$ cat config.mk
export PLATFORM = ihp-sg13g2
export DESIGN_NAME = mario_sound_cmd_sched
export DESIGN_NICKNAME = d
export VERILOG_FILES = /design/src/rtl/mario_snd_pkg.sv /design/src/rtl/mario_snd_cmd_fifo.sv /design/src/rtl/mario_sound_cmd_sched.sv
export SDC_FILE = /design/constraint.sdc
export NUM_CORES = 1
export LEC_CHECK = 0
export BUFFER_PORTS_ARGS = -buffer_cell sg13g2_buf_2
export CAP_MARGIN = 10
export CELL_PAD_IN_SITES_DETAIL_PLACEMENT = 2
export CELL_PAD_IN_SITES_GLOBAL_PLACEMENT = 2
export CORE_ASPECT_RATIO = 0.6
export CORE_UTILIZATION = 31
export DETAILED_ROUTE_END_ITERATION = 16
export PLACE_DENSITY_LB_ADDON = 0.1
export SLEW_MARGIN = 20
export SYNTH_ARGS = -nofsm -noshare
export SYNTH_HDL_FRONTEND = slang
export SYNTH_HIERARCHICAL = 1
export SYNTH_SLANG_ARGS = --single-unit
$ cat constraint.sdc
create_clock -name I_CLK_48M -period 3 [get_ports I_CLK_48M]
set_input_delay 0.6 -clock I_CLK_48M [delete_from_list [all_inputs] [get_ports I_CLK_48M]]
set_output_delay 0.6 -clock I_CLK_48M [all_outputs]
set_load 0.1 [all_outputs]
$ cat src/rtl/mario_snd_pkg.sv
// Shared types and constants for the Mario sound-command scheduler.
package mario_snd_pkg;

    typedef enum logic [1:0] {
        S_IDLE     = 2'd0,
        S_WAIT_ACK = 2'd1,
        S_HOLDOFF  = 2'd2
    } snd_state_e;

    localparam int SND_CTRL_IRQ_BIT  = 0;
    localparam int SND_CTRL_TRIG_LSB = 1;

    localparam int DEF_DEPTH       = 8;
    localparam int DEF_HOLDOFF     = 48;
    localparam int DEF_IRQ_TIMEOUT = 4800000;

endpackage

$ cat src/rtl/mario_snd_cmd_fifo.sv
// DEPTH x 8 command FIFO with flush; push and pop together at full is legal.
module mario_snd_cmd_fifo #(
    parameter int DEPTH = 8,
    localparam int AW   = $clog2(DEPTH)
) (
    input  logic          clk_i,
    input  logic          rst_n_i,
    input  logic          flush_i,
    input  logic          push_i,
    input  logic [7:0]    data_i,
    input  logic          pop_i,
    output logic [7:0]    head_o,
    output logic [AW:0]   level_o,
    output logic          full_o,
    output logic          empty_o
);

    logic [7:0]    mem_q [DEPTH];
    logic [AW-1:0] wr_ptr_q, rd_ptr_q;
    logic [AW:0]   level_q;
    logic          do_push, do_pop;

    assign full_o  = (level_q == (AW+1)'(DEPTH));
    assign empty_o = (level_q == '0);
    assign level_o = level_q;
    assign head_o  = mem_q[rd_ptr_q];

    // The pop frees the head slot in the same cycle, so a push at full still fits.
    assign do_pop  = pop_i & ~empty_o & ~flush_i;
    assign do_push = push_i & (~full_o | do_pop) & ~flush_i;

    always_ff @(posedge clk_i or negedge rst_n_i) begin
        if (!rst_n_i) begin
            wr_ptr_q <= '0;
            rd_ptr_q <= '0;
            level_q  <= '0;
        end else if (flush_i) begin
            wr_ptr_q <= '0;
            rd_ptr_q <= '0;
            level_q  <= '0;
        end else begin
            if (do_push) wr_ptr_q <= wr_ptr_q + AW'(1);
            if (do_pop)  rd_ptr_q <= rd_ptr_q + AW'(1);
            case ({do_push, do_pop})
                2'b10:   level_q <= level_q + (AW+1)'(1);
                2'b01:   level_q <= level_q - (AW+1)'(1);
                default: level_q <= level_q;
            endcase
        end
    end

    always_ff @(posedge clk_i) begin
        if (do_push) mem_q[wr_ptr_q] <= data_i;
    end

endmodule

$ cat src/rtl/mario_sound_cmd_sched.sv
// Sound-command scheduler: queues main-CPU bytes and hands them to the sound sub-CPU
// one at a time via IRQ/ack. Optional ack timeout under MARIO_SND_CMD_TIMEOUT_EN.
module mario_sound_cmd_sched
    import mario_snd_pkg::*;
#(
    parameter int DEPTH       = DEF_DEPTH,
    parameter int HOLDOFF     = DEF_HOLDOFF,
    parameter int IRQ_TIMEOUT = DEF_IRQ_TIMEOUT
) (
    input  logic                      I_CLK_48M,
    input  logic                      I_RSTn,
    input  logic                      I_CMD_WR,
    input  logic [7:0]                I_CMD_DATA,
    input  logic                      I_TRIG_WR,
    input  logic [5:0]                I_TRIG_DATA,
    input  logic                      I_FLUSH,
    input  logic                      I_OVF_CLR,
    input  logic                      I_SUB_RDn,
    input  logic                      I_SUB_SEL,
    output logic [7:0]                O_SND_DATA,
    output logic [6:0]                O_SND_CTRL,
    output logic [$clog2(DEPTH):0]    O_LEVEL,
    output logic                      O_BUSY,
    output logic                      O_OVERFLOW,
    output logic                      O_TIMEOUT
);

    localparam int CNT_W = (HOLDOFF > 1) ? $clog2(HOLDOFF) : 1;

    snd_state_e       state_q, state_d;
    logic [CNT_W-1:0] cnt_q, cnt_d;
    logic             irq_q, irq_d;
    logic [7:0]       data_q, data_d;
    logic [5:0]       trig_q;
    logic             rdn_q, ack, pop, rel, ovf_q, ovf_set, to_set;
    logic [7:0]       fifo_head;
    logic             fifo_full, fifo_empty;

    mario_snd_cmd_fifo #(.DEPTH(DEPTH)) u_fifo (
        .clk_i   (I_CLK_48M),
        .rst_n_i (I_RSTn),
        .flush_i (I_FLUSH),
        .push_i  (I_CMD_WR),
        .data_i  (I_CMD_DATA),
        .pop_i   (pop),
        .head_o  (fifo_head),
        .level_o (O_LEVEL),
        .full_o  (fifo_full),
        .empty_o (fifo_empty)
    );

    assign ack     = I_SUB_SEL & I_SUB_RDn & ~rdn_q;
    assign ovf_set = I_CMD_WR & ~I_FLUSH & fifo_full & ~pop;

`ifdef MARIO_SND_CMD_TIMEOUT_EN
    localparam int TO_W = $clog2(IRQ_TIMEOUT + 1);
    logic [TO_W-1:0] tcnt_q, tcnt_d;
    logic            to_q;
`endif

    always_comb begin
        state_d = state_q;
        cnt_d   = cnt_q;
        irq_d   = irq_q;
        data_d  = data_q;
        pop     = 1'b0;
        rel     = 1'b0;
        to_set  = 1'b0;
`ifdef MARIO_SND_CMD_TIMEOUT_EN
        tcnt_d  = tcnt_q;
`endif
        if (I_FLUSH) begin
            state_d = S_IDLE;
            irq_d   = 1'b0;
        end else begin
            case (state_q)
                S_IDLE: begin
                    if (!fifo_empty) begin
                        pop     = 1'b1;
                        data_d  = fifo_head;
                        irq_d   = 1'b1;
                        state_d = S_WAIT_ACK;
`ifdef MARIO_SND_CMD_TIMEOUT_EN
                        tcnt_d  = '0;
`endif
                    end
                end
                S_WAIT_ACK: begin
                    rel = ack;
`ifdef MARIO_SND_CMD_TIMEOUT_EN
                    tcnt_d = tcnt_q + TO_W'(1);
                    // Ack in the timeout cycle wins and leaves the flag alone.
                    if (!ack && tcnt_q == TO_W'(IRQ_TIMEOUT - 1)) begin
                        rel    = 1'b1;
                        to_set = 1'b1;
                    end
`endif
                    if (rel) begin
                        irq_d = 1'b0;
                        if (HOLDOFF == 0) begin
                            state_d = S_IDLE;
                        end else begin
                            cnt_d   = CNT_W'(HOLDOFF - 1);
                            state_d = S_HOLDOFF;
                        end
                    end
                end
                S_HOLDOFF: begin
                    if (cnt_q == '0) state_d = S_IDLE;
                    else             cnt_d   = cnt_q - CNT_W'(1);
                end
                default: state_d = S_IDLE;
            endcase
        end
    end

    always_ff @(posedge I_CLK_48M or negedge I_RSTn) begin
        if (!I_RSTn) begin
            state_q <= S_IDLE;
            cnt_q   <= '0;
            irq_q   <= 1'b0;
            data_q  <= '0;
            trig_q  <= '0;
            rdn_q   <= 1'b1;
            ovf_q   <= 1'b0;
        end else begin
            state_q <= state_d;
            cnt_q   <= cnt_d;
            irq_q   <= irq_d;
            data_q  <= data_d;
            rdn_q   <= I_SUB_RDn;
            if (I_TRIG_WR) trig_q <= I_TRIG_DATA;
            if (ovf_set)        ovf_q <= 1'b1;
            else if (I_OVF_CLR) ovf_q <= 1'b0;
        end
    end

`ifdef MARIO_SND_CMD_TIMEOUT_EN
    always_ff @(posedge I_CLK_48M or negedge I_RSTn) begin
        if (!I_RSTn) begin
            tcnt_q <= '0;
            to_q   <= 1'b0;
        end else begin
            tcnt_q <= tcnt_d;
            if (to_set)         to_q <= 1'b1;
            else if (I_OVF_CLR) to_q <= 1'b0;
        end
    end
    assign O_TIMEOUT = to_q;
`else
    assign O_TIMEOUT = 1'b0;
`endif

    assign O_SND_DATA                             = data_q;
    assign O_SND_CTRL[SND_CTRL_IRQ_BIT]           = irq_q;
    assign O_SND_CTRL[SND_CTRL_TRIG_LSB +: 6]     = trig_q;
    assign O_BUSY                                 = (state_q != S_IDLE) | ~fifo_empty;
    assign O_OVERFLOW                             = ovf_q;

endmodule

# == Yosys cells after proc, flatten, opt, wreduce, memory -nomap -nowiden ==
# Memories as Yosys holds them, arrays and structs flattened. A register that Yosys moved wholly into a read port is not among the register bits.
# Cells that the tools add are included.
# totals
memories,1
inputBits,22
word_cells,81
mem_bits_rw,64
output_inout_bits,22
reg_bits,27
# classes
n_bitwise,16
n_mux,25
n_eq_ne,10
n_reduce_logical,15
n_addsub,5
# mem_list
name,depth,width,read_ports,rd_ports_with_merged_regs,wr,line_no,source
u_fifo.mem_q,8,8,1,1,1,mario_snd_cmd_fifo.sv:18,logic [7:0] mem_q [DEPTH];
# op_table
op,count
3-bit 2-to-1 mux,4
6-bit 2-to-1 mux,2
6-bit one-hot mux with 2 select lines,1
1-bit 2-to-1 mux,10
2-bit nonzero test,5
1-bit AND,9
"3-bit != test, second input constant",3
3-bit AND reduction,3
2-bit 2-to-1 mux,4
4-bit one-hot mux with 2 select lines,1
"3-bit by 1-bit adder with 3-bit output, second input constant",2
6-bit zero test,1
2-bit one-hot mux with 3 select lines,1
3-bit nonzero test,2
"6-bit by 1-bit subtractor with 6-bit output, second input constant",1
1-bit NOT,5
"4-bit by 1-bit adder with 4-bit output, second input constant",1
"2-bit by 1-bit == test with 1-bit output, second input constant",2
"2-bit == test, second input constant",2
"4-bit == test, second input constant",1
4-bit zero test,1
4-bit 2-to-1 mux,1
"2-bit != test, second input constant",2
4-bit AND reduction,1
5 further kinds,6

# == Logic depth before layout (Yosys ltp) ==
# depth
ltp_word,12
depth_mapped,10
mapped_depth_nobuf,7

# == Hierarchy ==
# The synthesis kept the hierarchy.
# by_module_without_submodules
module,n_inst,seq_area_each_um2,cells_per_inst,area_per_inst_um2
mario_snd_cmd_fifo,1,3625.2,262,6560.8
mario_sound_cmd_sched,1,1224.7,98,2041.1

# == Worst setup path after synthesis ==
# OpenSTA, ideal clock, no wires.
# synth_path
path_type,register -> output
from,"reg u_fifo.level_q[2], in the netlist u_fifo/level_o[2]"
to,out O_BUSY
path_slack_ps,943
stages_incl_launch_ff,6
n_path_buf,1
t_arrival_ps,1457
required_time_ps,2400
cell_sequence,dfrbpq_1 -> buf_8 -> or4_1 -> inv_1 -> nor2b_1 -> nand2b_1
# synth_via
elab_chain_len,3
# synth_lines
element,line_no,source
start: declaration,mario_snd_cmd_fifo.sv:20,logic [AW:0] level_q;
start signal: assignment,mario_snd_cmd_fifo.sv:45,2'b10: level_q <= level_q + (AW+1)'(1);
start signal: assignment,mario_snd_cmd_fifo.sv:46,2'b01: level_q <= level_q - (AW+1)'(1);
start signal: assignment,mario_snd_cmd_fifo.sv:47,default: level_q <= level_q;
4-bit zero test,mario_snd_cmd_fifo.sv:24,assign empty_o = (level_q == '0);
via fifo_empty,mario_sound_cmd_sched.sv:37,"logic fifo_full, fifo_empty;"
1-bit NOT (no line),n/a,
1-bit OR,mario_sound_cmd_sched.sv:157,assign O_BUSY = (state_q != S_IDLE) | ~fifo_empty;
end: declaration,mario_sound_cmd_sched.sv:23,"output logic O_BUSY,"
# The timed path passes the listed nets, and every way through them passes these cells.

# == Worst setup path in the final report ==
# layout_path
from,"reg u_fifo.level_q[0], in the netlist u_fifo/level_o[0]"
to,mem u_fifo.mem_q[2][4]
# layout_via
elab_chain_len,11
word_cells_on_any_way,14
classes_between,1 x eq/ne; 5 x mux; 7 x bitwise; 1 x reduce/logical
# layout_lines
element,line_no,source
4-bit zero test (*),mario_snd_cmd_fifo.sv:24,
via fifo_empty,mario_sound_cmd_sched.sv:37,
1-bit 2-to-1 mux,mario_sound_cmd_sched.sv:78,if (!fifo_empty) begin
1-bit 2-to-1 mux,mario_sound_cmd_sched.sv:76,case (state_q)
1-bit 2-to-1 mux,mario_sound_cmd_sched.sv:72,if (I_FLUSH) begin
1-bit AND (*) (2 in series),mario_snd_cmd_fifo.sv:29,assign do_pop = pop_i & ~empty_o & ~flush_i;
1-bit OR (*),mario_snd_cmd_fifo.sv:30,assign do_push = push_i & (~full_o | do_pop) & ~flush_i;
1-bit AND (*) (2 in series),mario_snd_cmd_fifo.sv:30,
1-bit 2-to-1 mux (*),mario_snd_cmd_fifo.sv:53,if (do_push) mem_q[wr_ptr_q] <= data_i;
1-bit 2-to-1 mux (implied by the code) (*),mario_snd_cmd_fifo.sv:53,
end: declaration,mario_snd_cmd_fifo.sv:18,
# The timed path passes the listed nets; every way through them passes the cells marked *.

==> out/qor.txt <==
Placed inst area = 0.00936 mm2
Post-Route Utilization = 38.0%
Peak VDD IR = 0.00388 V
Wl on Metal2 = 8350 um
Vias in the first global route = 3,574
Tap Count = 0
Mapped Cells = 360
Crit path launch = u_fifo/level_o[0]
Leakage power = 1090 nW
Die height = 164 um
Sw Ratio = 23.2%
Psw = 937 uW
Clock power frac = 30.4%
Setup Buffers After CTS = 0
GRT Total Usage = 5.70%
Max-fanout violation count = 1
Dpl ws = 0.707 ns
Power Total = 4.04 mW
Syn avg cell area = 23.9 um2
Area of the die = 0.0410 mm2
Placed instance count = 469
# fillers = 1,692
Tcrit/Tclk final = 72.8%
RR Startpoint = u_fifo/level_o[0]
Status = finished with violations
Crit. path cell count = 7
Die span in x = 250 um
Design Area, Final = 0.0102 mm2
Clock Latency Late Sink = 0.30 ns
Residual DRC = 0
Critical Path Slowest Stage Cell = nand4_1
Crit path arrival time = 2.36 ns
Register area share after synthesis = 56.4%
DRT iter0 DRCs = 117
First-pass GRT wire length = 26,100 um
Total Routed Length = 16,800 um
RSZ-0062 raised after global routing = no
Slowest stage delay, CP = 0.59 ns
Length of routed Metal3 wiring = 8410 um
Worst Hold Margin = 0.308 ns
Hold Crit Class = reg -> reg
Clock slew at reported path FFs = 0.03 ns
DR pass1 iterations = 4
Area grow syn2layout = 18.3%
Wire per inst = 33.7 um
Synth unique cells = 33
Post-DP HPWL = 12,700 um
H-tree Lvls = 4
Crit path capture type = flip-flop
CTS tree = built
Cts repair resizes = 0
Critical Setup Path Class = reg -> reg
Buf/Inv on CP = 2
Via/cell ratio = 6.02
Final min period = 2.18 ns
CP required = 3.17 ns
Setup_tns = 0 ns
ANT cells = 0
Final hold violation count = 0
Via count = 3,006
Failing checks = max-fanout violations
Post-Route Skew = 0.00528 ns
Clock root buffer = buf_8
P_int = 3.10 mW
CORE AREA = 0.0268 mm2
Crit path max-delay family = simple AND/OR/NAND/NOR gates
CTS Buf Count = 17
Reg2reg end = u_fifo/mem_q[2][4]
Sequential power share = 52.8%
Final setup viols = 0
DR WL Metal4 = 75 um
Fmax = 458 MHz
Worst-Margin Slew = 0.661 ns
CP Capture Point = u_fifo/mem_q[2][4]
CP cell instances = or4_1 > inv_1 > nor4_2 > nand3b_1 > buf_1 > nand4_1 > mux2_1
Final #Nets = 510
Reg2reg setup slack = 0.82 ns
Comb pwr share = 16.8%
CTS sink count = 99
Largest net degree at the start of global routing = 17
R2R cell count = 7
Slew HR = 73.6%
Pwr Density = 397 mW/mm2
Critical Path Fanout Max = 8
Maximum clock path buffer count = 2
Initial antenna violation count = 0
Final Non-Filler Cells = 499
Grt ovf = 0
Share of cells above drive strength 1 = 13.0%
Final ANT Viol Nets = 0
Yosys reg bits = 99
Max-cap violations = 0
I/O Pins = 44
IO buf count = 42
Post-route worst setup slack = 0.816 ns
Type of origin of the critical path = flip-flop
Rows = 33
Syn Std Cell Area = 0.00860 mm2
Final Slew Violations = 0
Placer congestion estimate = 0.484
Starting Density = 32.1%
# hold bufs at CTS = 0
Synth warn = 4
## power by group through the flow
stage / clock network (mW) / registers (mW) / logic (mW)
after floorplan: 0 / 2.34 / 0.321
after global placement: 0 / 2.15 / 0.676
after detailed placement: 0 / 2.16 / 0.683
after CTS: 1.25 / 2.14 / 0.686
after global routing: 1.31 / 2.16 / 0.725
final: 1.23 / 2.13 / 0.677
## kinds of logic (layout without fill, tap and decap cells)
family,count (synthesis),after routing,share of synthesized area (%)
DFF,99,99,56.4
other,2,65,0.169
xor gates and xnor gates,3,3,0.506
and+or+nand+nor,76,76,8.63
muxes,107,107,26.3
AOI/OAI and AO/OA,33,33,3.69
buffers and inverters,40,116,4.35
## area by class of cell
cell class	count	area, um2	area share [%]
multi-input cells	219	3360	33.0
inverters	15	81.6	0.802
clock inverters	13	70.8	0.695
flip-flops and latches	99	4850	47.6
clock buffers	17	749	7.36
tie cells	65	472	4.63
repair buffers	71	591	5.81
## worst min path at each step
stage | depth (start not counted) | from | endpoint | slack [ns]
floorplan | 2 | irq_q | irq_q | 0.29
global placement | 2 | O_OVERFLOW | O_OVERFLOW | 0.30
detailed placement | 2 | O_OVERFLOW | O_OVERFLOW | 0.30
CTS | 2 | O_OVERFLOW | O_OVERFLOW | 0.31
global route | 1 | u_fifo/mem_q[6][1] | u_fifo/mem_q[6][1] | 0.33
finish | 2 | O_OVERFLOW | O_OVERFLOW | 0.31
## metal layers
metal / GRT usage [%] / part of all wire [%] / vias to the layer above
Metal1: - / - / 1600
Metal2: 12.7 / 50 / 1390
Metal3: 10.3 / 50 / 16
Metal4: 0 / 0.45 / 0
Metal5: 0 / 0 / -
## worst min-delay path, cell delays in order (launching register included)
cell and delay [ns]:
dfrbpq_1 0.18, nand2b_1 0.05, o21ai_1 0.04
## state kept, by name, indices dropped and copies added, names as in the netlist
| name | flops |
|---|---|
| rdn_q | 1 |
| u_fifo/wr_ptr_q | 3 |
| O_OVERFLOW | 1 |
| state_q | 2 |
| u_fifo/rd_ptr_q | 3 |
| trig_q | 6 |
| u_fifo/mem_q | 64 |
| irq_q | 1 |
| O_SND_DATA | 8 |
| u_fifo/level_o | 4 |
| cnt_q | 6 |
## synthesized netlist by cell type
cell type / number / share of area [%]
dfrbpq_1: 99 / 56
mux2_1: 91 / 19
nor2_1: 18 / 1.5
mux4_1: 16 / 7.1
inv_1: 15 / 0.95
a21oi_1: 13 / 1.4
o21ai_1: 13 / 1.4
nor2b_1: 12 / 1.3
nand4_1: 10 / 1.3
buf_4: 9 / 1.5
buf_1: 7 / 0.59
buf_2: 7 / 0.74
nand3_1: 7 / 0.74
nor3_1: 7 / 0.74
a22oi_1: 5 / 0.63
nand2_1: 4 / 0.34
nand2b_1: 4 / 0.42
xor2_1: 3 / 0.51
buf_8: 2 / 0.55
nand3b_1: 2 / 0.30
nor3_2: 2 / 0.38
nor4_1: 2 / 0.25
nor4_2: 2 / 0.51
a21o_1: 1 / 0.15
a221oi_1: 1 / 0.17
and2_1: 1 / 0.11
and4_1: 1 / 0.17
nor2_2: 1 / 0.13
or3_1: 1 / 0.15
or4_1: 1 / 0.17
or4_2: 1 / 0.19
tiehi: 1 / 0.084
tielo: 1 / 0.084
## cells in the final DEF (no fill, tap or decap)
master and n:
nor4_2 2, buf_16 16, a22oi_1 5, buf_1 29, nor2b_1 12, and4_1 1, o21ai_1 13, or4_1 1
xor2_1 3, tiehi 64, buf_8 1, nor3_2 2, nand2_1 4, nor2_2 1, buf_2 42, a21o_1 1
dfrbpq_1 99, nor4_1 2, nand2b_1 4, nand4_1 10, mux4_1 16, nor3_1 7, tielo 1, mux2_1 91
nand3b_1 2, or3_1 1, a221oi_1 1, and2_1 1, a21oi_1 13, inv_1 28, nand3_1 7, nor2_1 18
or4_2 1
(Power assumes the default switching activity.)
